## src/rtl/uart_pkg.sv

```systemverilog
// Shared UART definitions: parity/stop encodings, RX states and
// the data-width decode, used by both the RX and TX paths.
package uart_pkg;

  typedef enum logic [1:0] {
    PAR_NONE  = 2'd0,
    PAR_ODD   = 2'd1,
    PAR_EVEN  = 2'd2,
    PAR_NONE3 = 2'd3
  } parity_t;

  typedef enum logic [1:0] {
    STOP_1   = 2'd0,
    STOP_1P5 = 2'd1,
    STOP_2   = 2'd2,
    STOP_1B  = 2'd3
  } stop_t;

  typedef enum logic [2:0] {
    RX_IDLE,
    RX_START,
    RX_DATA,
    RX_PARITY,
    RX_STOP
  } rx_state_t;

  localparam logic [15:0] MIN_DIV = 16'd4;

  function automatic logic [3:0] data_width(input logic [3:0] code);
    logic [3:0] w;
    case (code)
      4'd5, 4'd6, 4'd7: w = code;
      default:          w = 4'd8;
    endcase
    return w;
  endfunction

endpackage

```

## src/rtl/uart_rx_sampler.sv

```systemverilog
// RX line synchroniser, start-edge detect and bit sampler.
// UART_RX_MAJORITY_VOTE_EN selects 2-of-3 voting around mid-bit.
module uart_rx_sampler
  import uart_pkg::*;
#(
  parameter int SYNC_STAGES = 2
) (
  input  logic        i_clk,
  input  logic        i_rst_n,
  input  logic        i_rx,
  input  logic        i_clr,
  input  logic [15:0] i_div,
  output logic        o_start_edge,
  output logic        o_bit_valid,
  output logic        o_bit_value
);

  logic [SYNC_STAGES-1:0] r_sync;
  logic                   r_line_d;
  logic                   r_line_q;
  logic [15:0]            r_cnt;
  logic [15:0]            w_half;
  logic                   w_sync;

  assign w_sync = r_sync[SYNC_STAGES-1];
  assign w_half = i_div >> 1;

  // r_line_d is the reference line; the extra stage lets the vote
  // see one sample past mid-bit without moving bit_valid.
  always_ff @(posedge i_clk) begin
    if (!i_rst_n) begin
      r_sync   <= '1;
      r_line_d <= 1'b1;
      r_line_q <= 1'b1;
      r_cnt    <= '0;
    end else begin
      r_sync   <= {r_sync[SYNC_STAGES-2:0], i_rx};
      r_line_d <= w_sync;
      r_line_q <= r_line_d;
      if (i_clr || (r_cnt == i_div - 16'd1))
        r_cnt <= '0;
      else
        r_cnt <= r_cnt + 16'd1;
    end
  end

  assign o_start_edge = r_line_q & ~r_line_d;
  assign o_bit_valid  = (r_cnt == w_half);

`ifdef UART_RX_MAJORITY_VOTE_EN
  logic r_s0;
  logic r_s1;

  always_ff @(posedge i_clk) begin
    if (!i_rst_n) begin
      r_s0 <= 1'b1;
      r_s1 <= 1'b1;
    end else begin
      if (r_cnt == w_half - 16'd2)
        r_s0 <= w_sync;
      if (r_cnt == w_half - 16'd1)
        r_s1 <= w_sync;
    end
  end

  assign o_bit_value = (r_s0 & r_s1) |
                       (r_s0 & w_sync) |
                       (r_s1 & w_sync);
`else
  assign o_bit_value = r_line_d;
`endif

endmodule

```

## src/rtl/uart_rx_engine.sv

```systemverilog
// UART receive engine: frame FSM, FIFO write and error counters.
// Optional UART_RX_MAJORITY_VOTE_EN enables 3-sample bit voting.
module uart_rx_engine
  import uart_pkg::*;
#(
  parameter int SYNC_STAGES = 2,
  parameter int ERR_CNT_W   = 4
) (
  input  logic                 sys_clk_i,
  input  logic                 rst_n_i,
  input  logic [3:0]           uart_data_bit_i,
  input  logic [15:0]          uart_bps_baud_cnt_max_i,
  input  logic [1:0]           uart_parity_bit_i,
  input  logic [1:0]           uart_stop_bit_i,
  input  logic                 rx_i,
  output logic                 fifo_uart_rx_wr_en_o,
  output logic [7:0]           fifo_uart_rx_din_o,
  input  logic                 fifo_uart_rx_prog_full_i,
  output logic [ERR_CNT_W-1:0] rx_parity_error_cnt_o,
  output logic [ERR_CNT_W-1:0] rx_frame_error_cnt_o,
  output logic [ERR_CNT_W-1:0] rx_overrun_cnt_o,
  output logic                 rx_busy_o
);

  localparam logic [ERR_CNT_W-1:0] CNT_ONE = ERR_CNT_W'(1);

  rx_state_t r_state;
  rx_state_t w_state_nx;

  logic [15:0]          r_div;
  logic [3:0]           r_nbits;
  logic [1:0]           r_parity;
  logic [1:0]           r_stop;
  logic [2:0]           r_bit_idx;
  logic [7:0]           r_data;
  logic                 r_par_bit;
  logic                 r_stop_err;
  logic                 r_stop2;
  logic                 r_wr_en;
  logic [7:0]           r_din;
  logic [ERR_CNT_W-1:0] r_par_cnt;
  logic [ERR_CNT_W-1:0] r_frm_cnt;
  logic [ERR_CNT_W-1:0] r_ovr_cnt;

  logic w_start_edge;
  logic w_bit_valid;
  logic w_bit_value;
  logic w_latch;
  logic w_done;
  logic w_par_en;
  logic w_last_bit;
  logic w_stop_bad;
  logic w_par_bad;

  uart_rx_sampler #(
    .SYNC_STAGES (SYNC_STAGES)
  ) u_sampler (
    .i_clk        (sys_clk_i),
    .i_rst_n      (rst_n_i),
    .i_rx         (rx_i),
    .i_clr        (w_latch),
    .i_div        (r_div),
    .o_start_edge (w_start_edge),
    .o_bit_valid  (w_bit_valid),
    .o_bit_value  (w_bit_value)
  );

  assign w_par_en   = (r_parity == PAR_ODD) ||
                      (r_parity == PAR_EVEN);
  assign w_last_bit = ({1'b0, r_bit_idx} == r_nbits - 4'd1);
  assign w_stop_bad = r_stop_err | ~w_bit_value;
  // Unused data bits stay 0, so a full-width XOR is exact.
  assign w_par_bad  = w_par_en &
                      ((^r_data ^ r_par_bit) ==
                       (r_parity == PAR_EVEN));

  always_comb begin
    w_state_nx = r_state;
    w_latch    = 1'b0;
    w_done     = 1'b0;
    unique case (r_state)
      RX_IDLE: begin
        if (w_start_edge) begin
          w_state_nx = RX_START;
          w_latch    = 1'b1;
        end
      end
      RX_START: begin
        if (w_bit_valid)
          w_state_nx = w_bit_value ? RX_IDLE : RX_DATA;
      end
      RX_DATA: begin
        if (w_bit_valid && w_last_bit)
          w_state_nx = w_par_en ? RX_PARITY : RX_STOP;
      end
      RX_PARITY: begin
        if (w_bit_valid)
          w_state_nx = RX_STOP;
      end
      RX_STOP: begin
        if (w_bit_valid && (r_stop != STOP_2 || r_stop2)) begin
          w_state_nx = RX_IDLE;
          w_done     = 1'b1;
        end
      end
      default: w_state_nx = RX_IDLE;
    endcase
  end

  always_ff @(posedge sys_clk_i) begin
    if (!rst_n_i)
      r_state <= RX_IDLE;
    else
      r_state <= w_state_nx;
  end

  always_ff @(posedge sys_clk_i) begin
    if (!rst_n_i) begin
      r_div      <= MIN_DIV;
      r_nbits    <= 4'd8;
      r_parity   <= '0;
      r_stop     <= '0;
      r_bit_idx  <= '0;
      r_data     <= '0;
      r_par_bit  <= 1'b0;
      r_stop_err <= 1'b0;
      r_stop2    <= 1'b0;
      r_wr_en    <= 1'b0;
      r_din      <= '0;
      r_par_cnt  <= '0;
      r_frm_cnt  <= '0;
      r_ovr_cnt  <= '0;
    end else begin
      r_wr_en <= 1'b0;
      if (w_latch) begin
        r_div      <= (uart_bps_baud_cnt_max_i < MIN_DIV) ?
                      MIN_DIV : uart_bps_baud_cnt_max_i;
        r_nbits    <= data_width(uart_data_bit_i);
        r_parity   <= uart_parity_bit_i;
        r_stop     <= uart_stop_bit_i;
        r_bit_idx  <= '0;
        r_data     <= '0;
        r_par_bit  <= 1'b0;
        r_stop_err <= 1'b0;
        r_stop2    <= 1'b0;
      end
      if (w_bit_valid && r_state == RX_DATA) begin
        r_data[r_bit_idx] <= w_bit_value;
        r_bit_idx         <= r_bit_idx + 3'd1;
      end
      if (w_bit_valid && r_state == RX_PARITY)
        r_par_bit <= w_bit_value;
      if (w_bit_valid && r_state == RX_STOP) begin
        r_stop_err <= w_stop_bad;
        r_stop2    <= 1'b1;
      end
      if (w_done) begin
        if (w_stop_bad) begin
          if (r_frm_cnt != '1)
            r_frm_cnt <= r_frm_cnt + CNT_ONE;
        end else if (w_par_bad) begin
          if (r_par_cnt != '1)
            r_par_cnt <= r_par_cnt + CNT_ONE;
        end else if (fifo_uart_rx_prog_full_i) begin
          if (r_ovr_cnt != '1)
            r_ovr_cnt <= r_ovr_cnt + CNT_ONE;
        end else begin
          r_wr_en <= 1'b1;
          r_din   <= r_data;
        end
      end
    end
  end

  assign fifo_uart_rx_wr_en_o  = r_wr_en;
  assign fifo_uart_rx_din_o    = r_din;
  assign rx_parity_error_cnt_o = r_par_cnt;
  assign rx_frame_error_cnt_o  = r_frm_cnt;
  assign rx_overrun_cnt_o      = r_ovr_cnt;
  assign rx_busy_o             = (r_state != RX_IDLE);

endmodule

```

## config.mk

```make
export PLATFORM = asap7
export DESIGN_NAME = uart_rx_engine
export DESIGN_NICKNAME = d
export VERILOG_FILES = /design/src/rtl/uart_pkg.sv /design/src/rtl/uart_rx_sampler.sv /design/src/rtl/uart_rx_engine.sv
export SDC_FILE = /design/constraint.sdc
export NUM_CORES = 1
export LEC_CHECK = 0
export BUFFER_PORTS_ARGS = -buffer_cell BUFx2_ASAP7_75t_R
export CORE_AREA = 1 1 13 13.2
export CORNER = BC
export CTS_BUF_LIST = BUFx4_ASAP7_75t_R BUFx8_ASAP7_75t_R
export DETAILED_ROUTE_END_ITERATION = 10
export DIE_AREA = 0 0 14 14.2
export PLACE_DENSITY = 0.69
export SLEW_MARGIN = 0
export SYNTH_ARGS = -nofsm -noshare
export SYNTH_HDL_FRONTEND = slang
export SYNTH_SLANG_ARGS = --single-unit
```

## constraint.sdc

```tcl
# times in ps, capacitances in fF
create_clock -name sys_clk_i -period 740 [get_ports sys_clk_i]
set_input_delay 148 -clock sys_clk_i [delete_from_list [all_inputs] [get_ports sys_clk_i]]
set_output_delay 148 -clock sys_clk_i [all_outputs]
set_load 0.5 [all_outputs]
```

# After elaboration in Yosys (flattened, before gate mapping)

Cells that the tools add are included.

Bits in registers: 82
Bits of input ports: 28
Output and inout bits: 22

Multiplexer cells: 27
Bitwise gates (word level): 10
Reduce and logical (&&, ||, !) cells: 23
Order comparisons: 3
$add $sub $neg: 7
Equal/unequal tests: 22

Operators with widths:

| operator                | number |
|---|---|
| $mux W3                 | 8 |
| $mux W8                 | 3 |
| $add A16 B1 Y16 const B | 1 |
| $eq A16 B15 Y1          | 1 |
| $eq A16 B16 Y1          | 1 |
| $lt A16 B3 Y1 const B   | 1 |
| $mux W16                | 1 |
| $sub A16 B1 Y16 const B | 1 |
| $pmux W3 S5             | 1 |
| $add A4 B1 Y4 const B   | 3 |
| $eq A4 B3 Y1 const B    | 3 |
| $ne A4 B4 Y1 const B    | 3 |
| $mux W1                 | 10 |
| $ne A2 B2 Y1 const B    | 5 |
| $reduce_and A5 Y1       | 2 |
| $bwmux W8               | 1 |
| $reduce_and A4 Y1       | 2 |
| $reduce_xor A8 Y1       | 1 |
| $eq A3 B2 Y1 const B    | 2 |
| $logic_and A1 B1 Y1     | 6 |
| $not A1 Y1              | 6 |
| $reduce_bool A2 Y1      | 3 |
| $eq A3 B4 Y1            | 1 |
| $lt A3 B4 Y1 const B    | 1 |
| other kinds (22)        | 25 |

# Logic depth before layout (Yosys ltp)

Gate-level depths: netlist (run 1).

Word-level depth: 8
Mapped depth: 9
Mapped depth without buffers: 7

# Modules after synthesis

Synthesis (run 1) repeated with hierarchy kept, for this count alone.

Cell total of the unflattened synthesis: 568
Area, all modules: 72.317 µm²

Modules (own cells, without submodules):

| module          | cells each | sequential area each (µm²) | area an instance (µm²) | instances |
|---|---|---|---|---|
| uart_rx_engine  | 391        | 18.079                     | 48.231                 | 1 |
| uart_rx_sampler | 177        | 5.832                      | 24.086                 | 1 |

# Worst setup path after synthesis (run 1)

Ideal clock, no wire load.

Kind: input port to flip-flop
Start point: input uart_bps_baud_cnt_max_i[2]
End point: register r_div[0]
Setup slack: 462.2 ps
Required time: 730.7 ps
Stages: 5
Buffers on the path: 0
Data arrival time: 268.5 ps
Cell sequence: OR4x1 > OR5x1 > OR4x1 > AND3x1 > AO32x1

Longest elaborated chain between the ends: 2

RTL lines:

| element              | RTL line              | source |
|---|---|---|
| from (decl)          | uart_rx_engine.sv:12  | `input logic [15:0] uart_bps_baud_cnt_max_i,` |
| $lt A16 B3 Y1        | uart_rx_engine.sv:136 | `r_div <= (uart_bps_baud_cnt_max_i < MIN_DIV) ?` |
| $mux W16             | uart_rx_engine.sv:136 |  |
| to (signal assigned) | uart_rx_engine.sv:136 |  |
| to (decl)            | uart_rx_engine.sv:30  | `logic [15:0] r_div;` |

No other way between the ends.
A chain may end at the register's enable or synchronous reset.

# Final worst setup path (run 1)

Start point: register u_sampler.r_cnt[0]
End point: register r_par_cnt[2], in the netlist rx_parity_error_cnt_o[2]

Longest elaborated chain between the ends: 5

RTL lines:

| element                     | RTL line              | source |
|---|---|---|
| from (decl)                 | uart_rx_sampler.sv:21 | `logic [15:0] r_cnt;` |
| from (signal assigned)      | uart_rx_sampler.sv:43 | `r_cnt <= r_cnt + 16'd1;` |
| $eq A16 B15 Y1              | uart_rx_sampler.sv:48 | `assign o_bit_valid = (r_cnt == w_half);` |
| $logic_and A1 B1 Y1         | uart_rx_engine.sv:101 | `if (w_bit_valid && (r_stop != STOP_2 \|\| r_stop2)) begin` |
| $mux W1                     | uart_rx_engine.sv:101 |  |
| $mux W1                     | uart_rx_engine.sv:81  | `unique case (r_state)` |
| $reduce_and A4 Y1 (no line) | -                     |  |
| to (signal assigned)        | uart_rx_engine.sv:163 | `r_par_cnt <= r_par_cnt + CNT_ONE;` |
| to (decl)                   | uart_rx_engine.sv:41  | `logic [ERR_CNT_W-1:0] r_par_cnt;` |

No other way between the ends.

==> metrics.cfg, run 1 <==
[drt]
wl_mm=1.32
wl_per_cell_um=1.98
ant_nets=0
vias_per_cell=7.39
drt_pass1_iterations=4
drt-initial-drc-count=139
m3_length_um=625
top_layer=M5
vias=4929
wl_m4_um=100
wl_m2_um=540
drc_errors=0

[setup_path]
crit_arrival_ps=389
endpoint_kind=flop
startpoint_type=flop
critical_path_class=reg -> reg
rr_startpoint=u_sampler.r_cnt[0]
critPathMaxFanout=25
r2r_setup_slack_ps=391
r2r_cells=7
r2r_end=rx_parity_error_cnt_o[2]
cp_data_required_time_ps=781
startpoint=u_sampler.r_cnt[0]

[floorplan]
die_h_um=14.2
dieArea_um2=199
initial_core_util=0.492
num_rows=44
ios=50
dieWidth_um=14
core_um2=142

[synthesis]
ys_warn_count=1
synth.cell_area_um2=69.8
synth-seq-cells=82
synth_seq_area_share=0.343
synthDistinctLibCells=36
syn_nets=575
synth_ff_type=DFFHQNx1
synthArstFlopShare=0
syn_avg_cell_area_um2=0.128
syn-instance-count=547

[grt]
grt_max_degree=57
grt_pass1_wl_mm=2.13
grt_pass1_vias=4494
grt_use_total=0.0838
grt_overflow=0

[flow_run]
max-cap-violations=0

[layout]
nets=602
diodes=0
nFillCells=750
layout_common_cells=DFFHQNx1, INVx1, AND3x1, BUFx2, NAND2x1
area_delta_synth_final_pct=7.42
drive_above_1_share=0.335
utilization=0.529
final_area_um2=75.0
final_common_cell=DFFHQNx1

[clock_tree]
ctsHoldBuffers=0
clockRootBuffer=BUFx4
cts.reportedPaths.clkPinSlew_ps=19
tritoncts=done
postCtsSetupBuffers=0
cts_num_sinks=82
numCtsBuffers=9
cts_resized=0
clk_latency_ps=48
clockBufferDepth=2
h-tree-depth=3

[pwr]
p_per_area_nw_per_um2=4210
leakage_nw=49.2
irDropWorstVdd_uv=1170

[timing]
worstMarginPinSlew_ps=152
finalHoldViolations=0
rsz0062_at_grt=no
fin_setup_tns_ps=0
period_share=0.471
drv_slew=0
relSlewSlack=0.526
setup_violations=0
period_needed_ps=349
fin_skew_ps=3.31
max_freq_mhz=2870

[placement]
dpl.hpwl_um=983
place.gp.congestion=0.545
portBuffers=49
place_area_um2=73.4

[outcome]
run_status=completed

[worst_hold_path]
hp-class=reg -> reg
hold_depth=1
hp-start=u_sampler.r_sync[1]
hold_end=u_sampler.o_bit_value

-- critical path, stage by stage (launching register included) --
cell and delay, ps:
DFFHQNx1 61, XOR2x2 30, OR3x1 24, OR2x2 18
OR4x1 60, NOR2x1 82, AND4x1 34, OA211x2 19
-- per-stage QoR --
step	power (W)	cells	hold WS (ps)	setup slack, ps
5_1_grt	0.000324	667	32.6	382
3_3_place_gp	0.000220	651	31.0	398
6_report	0.000316	667	31.4	391
4_1_cts	0.000317	667	31.6	397
2_1_floorplan	0.000216	547	30.4	462
3_5_place_dp	0.000220	651	31.2	395
-- power by group --
group	internal, W	switching (W)
clock	0.0000418	0.0000604
combinational	0.0000194	0.0000195
sequential	0.000170	0.00000500
-- metal layers --
metal  up-vias  global-route usage
M5           0              0.0340
M7           -                   0
M3         249               0.160
M4          60              0.0227
M2        2646               0.194
M1        1974                   -
M6           0                   0
-- synth_stat cells (2+ instances only) --
library cell / n / area share
AOI22x1: 3 / 0.0063
OR2x2: 11 / 0.014
OR4x1: 21 / 0.031
DFFHQNx1: 82 / 0.34
OAI22x1: 3 / 0.0063
OAI21x1: 10 / 0.017
OR5x1: 9 / 0.015
AND4x1: 24 / 0.035
NOR3x1: 6 / 0.014
OA211x2: 26 / 0.043
XOR2x2: 20 / 0.046
OA21x2: 25 / 0.037
AND3x1: 56 / 0.070
BUFx2: 31 / 0.032
NAND3x1: 5 / 0.011
NOR2x1: 11 / 0.014
AO22x1: 2 / 0.0038
OR3x1: 15 / 0.019
AOI211x1: 4 / 0.010
AO32x1: 5 / 0.0084
INVx1: 66 / 0.041
AND2x2: 15 / 0.019
AO21x1: 16 / 0.020
AOI21x1: 13 / 0.022
AND5x1: 4 / 0.0067
NAND2x1: 28 / 0.035
XNOR2x2: 27 / 0.062
-- area by class of cell --
cell class / count / area (um^2) / area share
Tap cell: 88 / 2.57 / 0.0342
Clock inverter: 4 / 0.335 / 0.00447
Clock buffer: 12 / 1.22 / 0.0163
Timing Repair Buffer: 50 / 3.66 / 0.0488
Sequential cell: 82 / 23.9 / 0.319
Multi-Input combinational cell: 365 / 40.4 / 0.539
Inverter: 66 / 2.89 / 0.0385
-- logic make-up (layout without fill, tap and decap cells) --
| family | count (synthesis) | count (layout) | share of synthesized area |
|---|---|---|---|
| AOI/OAI and AO/OA | 109 | 109 | 0.178 |
| DFF | 82 | 82 | 0.343 |
| and+or+nand+nor | 208 | 208 | 0.290 |
| xor gates and xnor gates | 48 | 48 | 0.111 |
| buffers and inverters | 100 | 132 | 0.0788 |
-- sequential cells by signal, indices dropped and copies added (netlist names), 3 cells and up --
register and flops:
r_nbits 4, r_data 8, rx_frame_error_cnt_o 4, fifo_uart_rx_din_o 8
r_div 16, rx_parity_error_cnt_o 4, rx_overrun_cnt_o 4, r_state 3
r_bit_idx 3, u_sampler.r_cnt 16
-- worst max-delay path by stage --
stage | endpoint | slack, ps | cells after the start
3_3_place_gp | rx_overrun_cnt_o[3] | 398 | 7
4_1_cts | rx_overrun_cnt_o[3] | 397 | 7
3_5_place_dp | rx_overrun_cnt_o[3] | 395 | 7
5_1_grt | rx_overrun_cnt_o[3] | 382 | 7
6_report | rx_parity_error_cnt_o[2] | 391 | 7
2_1_floorplan | r_div[0] | 462 | 5
Power figures use the tool's default switching activity.
==> run 2, diff against run 1 <==
Settings changed: PLACE_DENSITY 0.69 to 0.72.
Clock period 740 ps to 310 ps, I/O delays scaled along.
==> metrics.cfg, run 2 (synthesis results as in run 1) <==
[grt]
grt_use_total=0.0835
grt_pass1_wl_mm=2.13
grt_pass1_vias=4600
grt_max_degree=37
grt_overflow=0

[drt]
vias_per_cell=7.31
vias=4929
ant_nets=0
wl_per_cell_um=1.96
drt_pass1_iterations=4
drt-initial-drc-count=109
wl_mm=1.32
drc_errors=0

[setup_path]
timing.critical_path.depth=7
critical_path_class=reg -> reg
worst_path_largest_cell_delay_ps=51
cp_data_required_time_ps=350
r2r_cells=7
crit_top_cell=OR4x1
crit_family=simple AND/OR/NAND/NOR gates
startpoint_type=flop
critPathMaxFanout=5
path_buf_inv=0
crit_arrival_ps=318
worstPathCellList=OR5x1, OR4x1, OR4x1, OR3x2, OR3x1, XNOR2x1, AND3x2
endpoint_kind=flop
crit_slowest_cell=DFFHQNx1

[clock_tree]
cts_num_sinks=82
postCtsSetupBuffers=0
ctsHoldBuffers=0
clockRootBuffer=BUFx4
tritoncts=done
cts.reportedPaths.clkPinSlew_ps=19
clk_latency_ps=48
clockBufferDepth=2
cts_resized=0
h-tree-depth=3
numCtsBuffers=9

[worst_hold_path]
hold_depth=2
hp-class=in -> reg

[flow_run]
max-cap-violations=0

[placement]
dpl.hpwl_um=992
place.gp.congestion=0.551
place_area_um2=74.1
portBuffers=49

[layout]
final_area_um2=75.8
diodes=0
layout_common_cells=DFFHQNx1, INVx1, AND3x1, BUFx2, NAND2x1
ff_latch_area_um2=23.9
multiInputGateArea_um2=40.4
nets=609
drive_above_1_share=0.343
nFillCells=738
final_common_cell=DFFHQNx1
reg_top3=r_div x16, u_sampler.r_cnt x16
area_delta_synth_final_pct=8.54

[floorplan]
dieArea_um2=199
ios=50
die_h_um=14.2
dieWidth_um=14
core_um2=142
initial_core_util=0.492
num_rows=44

[timing]
max_freq_mhz=3590
period_needed_ps=279
drv_slew=0
fin_setup_tns_ps=0
fin_skew_ps=2.78
relSlewSlack=0.662
rsz0062_at_grt=no
worstMarginPinSlew_ps=108
period_share=0.898
finalHoldViolations=0
setup_violations=0

[pwr]
p_per_area_nw_per_um2=10200
leakage_nw=50.3
irDropWorstVdd_uv=2350

[outcome]
run_status=completed

-- run 2: cell count changes in the layout (fill, tap and decap cells not counted), sizes merged --
| cell | previous run | this run |
|---|---|---|
| BUF | 62 | 69 |
-- run 2: worst register-to-register path, stage delays in order (launching register included) --
cell	delay, ps
DFFHQNx1	51
OR5x1	47
OR4x1	42
OR4x1	39
OR3x2	32
OR3x1	28
XNOR2x1	11
AND3x2	21
-- run 2: layout make-up --
| class | instances | share of cell area |
|---|---|---|
| Clock buffer | 12 | 0.0181 |
| Timing Repair Buffer | 57 | 0.0572 |
| Multi-Input combinational cell | 365 | 0.533 |
| Sequential cell | 82 | 0.316 |
| Clock inverter | 4 | 0.00404 |
| Tap cell | 88 | 0.0339 |
| Inverter | 66 | 0.0381 |
-- run 2: worst paths after layout --
| path | startpoint | end | slack (ps) |
|---|---|---|---|
| hold / removal | uart_bps_baud_cnt_max_i[0] | r_div[0] | 25 |
| setup reg to reg | u_sampler.r_cnt[4] | u_sampler.r_cnt[15] | 31 |
| setup / recovery | u_sampler.r_cnt[4] | u_sampler.r_cnt[15] | 31 |
| hold reg to reg | u_sampler.r_sync[0] | u_sampler.r_sync[1] | 31 |
-- run 2: per-stage QoR --
stage | power (W) | hold WS (ps) | setup slack (ps) | std cells | utilization
finish | 0.000769 | 25.0 | 31.5 | 674 | 0.534
global route | 0.000789 | 22.1 | 25.0 | 674 | 0.534
detailed placement | 0.000529 | 30.9 | 30.2 | 658 | 0.523
global placement | 0.000528 | 30.7 | 35.6 | 658 | 0.523
floorplan | 0.000514 | 30.4 | 37.5 | 547 | -
CTS | 0.000773 | 23.3 | 32.8 | 674 | 0.534
-- run 2: per-layer routing --
layer / share of wire / vias to the layer above / wire [um] / track usage
M2: 0.43 / 2660 / 563 / 0.197
M4: 0.070 / 47 / 93 / 0.0202
M6: 0 / 0 / 0 / 0
M1: - / 1988 / - / -
M7: 0 / - / 0 / 0
M5: 0.036 / 0 / 48 / 0.0320
M3: 0.47 / 234 / 618 / 0.158
-- run 2: power by group --
group / switching, W / internal (W)
clock network: 0.000143 / 0.000113
registers: 0.00000818 / 0.000405
logic: 0.0000515 / 0.0000493
total: 0.000202 / 0.000567
==> run 3, diff against run 2 <==
Settings changed: ABC_AREA set to 1, CORE_AREA 1 1 13 13.2 to 1 1 13.6 13.8, DIE_AREA 0 0 14 14.2 to 0 0 14.6 14.8.
==> metrics.cfg, run 3 <==
[outcome]
run_status=completed

[pwr]
p_int_w=0.000544
p_per_area_nw_per_um2=9100
p_seq_frac=0.534
combPwrFrac=0.125
power_frac_clock=0.341
leakage_nw=54.5
irDropWorstVdd_uv=2440
p_switching_w=0.000224
switching_share=0.292

[synthesis]
synth_comb_area_leader=simple AND/OR/NAND/NOR gates
synth_xor_area_frac=0.138
synthArstFlopShare=0
synthAdderAreaFrac=0
synth_compound_area_frac=0.160
synth_top_area_frac=0.308
syn_avg_cell_area_um2=0.129
syn_nets=631
synth_seq_area_share=0.308
synth.area.top_cells=DFFHQNx1, NOR2x1, XOR2x2, NAND2x1, INVx1
yosys.area.top_type=DFFHQNx1
yosys.area_share.simple=0.316
synth-seq-cells=82
synth.cell_area_um2=77.6
yosysMostFrequentCell=INVx1
synthDistinctLibCells=34
synthTopCellsByCount=INVx1, DFFHQNx1, NOR2x1
syn-instance-count=603
ys_warn_count=1
synth_ff_type=DFFHQNx1

[grt]
grt_max_degree=27
grt_pass1_vias=4703
grt_use_total=0.0759
grt_pass1_wl_mm=2.10
grt_overflow=0

[timing]
max_freq_mhz=3850
period_needed_ps=260
worstMarginPinSlew_ps=74.3
setup_ws_ps=50.0
fin_skew_ps=4.11
finalHoldViolations=0
relSlewSlack=0.768
fin_setup_tns_ps=0
rsz0062_at_grt=no
drv_slew=0
setup_violations=0
period_share=0.839

[layout]
reg_top3=r_div x16, u_sampler.r_cnt x16
nets=680
final_common_cell=INVx1
final_area_um2=84.5
layout_common_cells=INVx1, DFFHQNx1, NOR2x1, NAND2x1, BUFx2
area_delta_synth_final_pct=8.83
drive_above_1_share=0.292
diodes=0

[flow_run]
max-cap-violations=0

[setup_path]
cp_data_required_time_ps=352
rr_startpoint=u_sampler.r_cnt[12]
critPathMaxFanout=8
r2r_setup_slack_ps=50
worst_path_largest_cell_delay_ps=60
crit_arrival_ps=302
startpoint_type=flop
worstPathCellList=XNOR2x1, NAND2x1, NOR2x1, NAND2x1, NOR2x2, NAND2x1, NOR2x1, AND3x1, NOR2x1, AND2x2
r2r_end=r_data[2]
endpoint_kind=flop
r2r_cells=10
crit_slowest_cell=DFFHQNx1
critical_path_class=reg -> reg

[floorplan]
dieWidth_um=14.6
dieArea_um2=216
num_rows=47
core_um2=159
die_h_um=14.8
ios=50
initial_core_util=0.488

[clock_tree]
ctsHoldBuffers=0
postCtsSetupBuffers=0
clk_latency_ps=51
cts_num_sinks=82
clockBufferDepth=2
numCtsBuffers=9
h-tree-depth=3
cts.reportedPaths.clkPinSlew_ps=23
clockRootBuffer=BUFx4
tritoncts=done
cts_resized=0

[worst_hold_path]
hp-class=in -> reg
hold_end=r_div[9]
hp-start=uart_bps_baud_cnt_max_i[9]
hold_depth=2

[drt]
drt_pass1_iterations=2
wl_per_cell_um=1.69
drt-initial-drc-count=64
wl_mm=1.27
drc_errors=0
vias=4793
ant_nets=0
vias_per_cell=6.38

[placement]
dpl.hpwl_um=996
portBuffers=49
place_area_um2=82.8
place.gp.congestion=0.551
post-place-ws_ps=50.6

run 3: cell count changes after synthesis, moves of 18 or more:
cell / change
NOR2x1: +55
AND4x1: -22
NOR2x2: +18
OAI21x1: +20
AND3x1: -38
INVx1: +33
OA21x2: -20
AO22x1: +18
OA211x2: -23
NAND2x1: +30
BUFx2: -19
run 3: cell families (layout without fill, tap and decap cells):
| logic type | after synthesis | in the layout |
|---|---|---|
| DFF | 82 | 82 |
| and+or+nand+nor | 233 | 233 |
| AOI/OAI and AO/OA | 106 | 106 |
| xor gates and xnor gates | 66 | 66 |
| buffers and inverters | 116 | 170 |
run 3: worst max-delay path by stage:
stage / endpoint / depth (start not counted) / slack (ps) / startpoint
2_1_floorplan: u_sampler.r_cnt[0] / 11 / 62 / r_div[1]
3_3_place_gp: fifo_uart_rx_din_o[7] / 10 / 55 / u_sampler.r_cnt[12]
3_5_place_dp: fifo_uart_rx_din_o[3] / 10 / 51 / u_sampler.r_cnt[12]
4_1_cts: fifo_uart_rx_din_o[7] / 10 / 53 / u_sampler.r_cnt[12]
5_1_grt: fifo_uart_rx_din_o[3] / 10 / 38 / u_sampler.r_cnt[12]
6_report: r_data[2] / 10 / 50 / u_sampler.r_cnt[12]
run 3: worst max-delay path, delay by kind of cell, from the launching register on:
family / cells / cell delay [ps]
xor gates and xnor gates: 1 / 23
DFF: 1 / 60
and+or+nand+nor: 9 / 164
run 3: power groups by stage:
stage | clock [W] | sequential, W | combinational, W
floorplan | 0 | 0.000425 | 0.0000838
global placement | 0 | 0.000426 | 0.0000959
detailed placement | 0 | 0.000426 | 0.0000964
CTS | 0.000265 | 0.000410 | 0.0000967
global route | 0.000276 | 0.000410 | 0.000101
finish | 0.000262 | 0.000410 | 0.0000962
run 3: through the flow:
step | hold WS (ps) | utilization | cells | power [W]
2_1_floorplan | 30.4 | - | 603 | 0.000509
3_3_place_gp | 30.6 | 0.521 | 735 | 0.000522
3_5_place_dp | 30.9 | 0.521 | 735 | 0.000523
4_1_cts | 22.2 | 0.531 | 751 | 0.000772
5_1_grt | 21.0 | 0.531 | 751 | 0.000787
6_report | 23.3 | 0.531 | 751 | 0.000768
run 3: final cells by class:
type                    count  area (um^2)
flip-flops and latches     82         23.9
well taps                  94         2.74
clock inverters             6        0.612
clock buffers              10         1.09
fillers                   818         74.5
repair buffers             55         4.10
inverters                  99         4.33
multi-input cells         405         47.7
run 3: routing by layer:
layer / vias up / wire length [um] / share of wire / track usage
M3: 175 / 612 / 0.48 / 0.150
M4: 42 / 85 / 0.067 / 0.0225
M6: 0 / 0 / 0 / 0
M1: 1996 / - / - / -
M2: 2580 / 537 / 0.42 / 0.175
M7: - / 0 / 0 / 0
M5: 0 / 35 / 0.028 / 0.0216
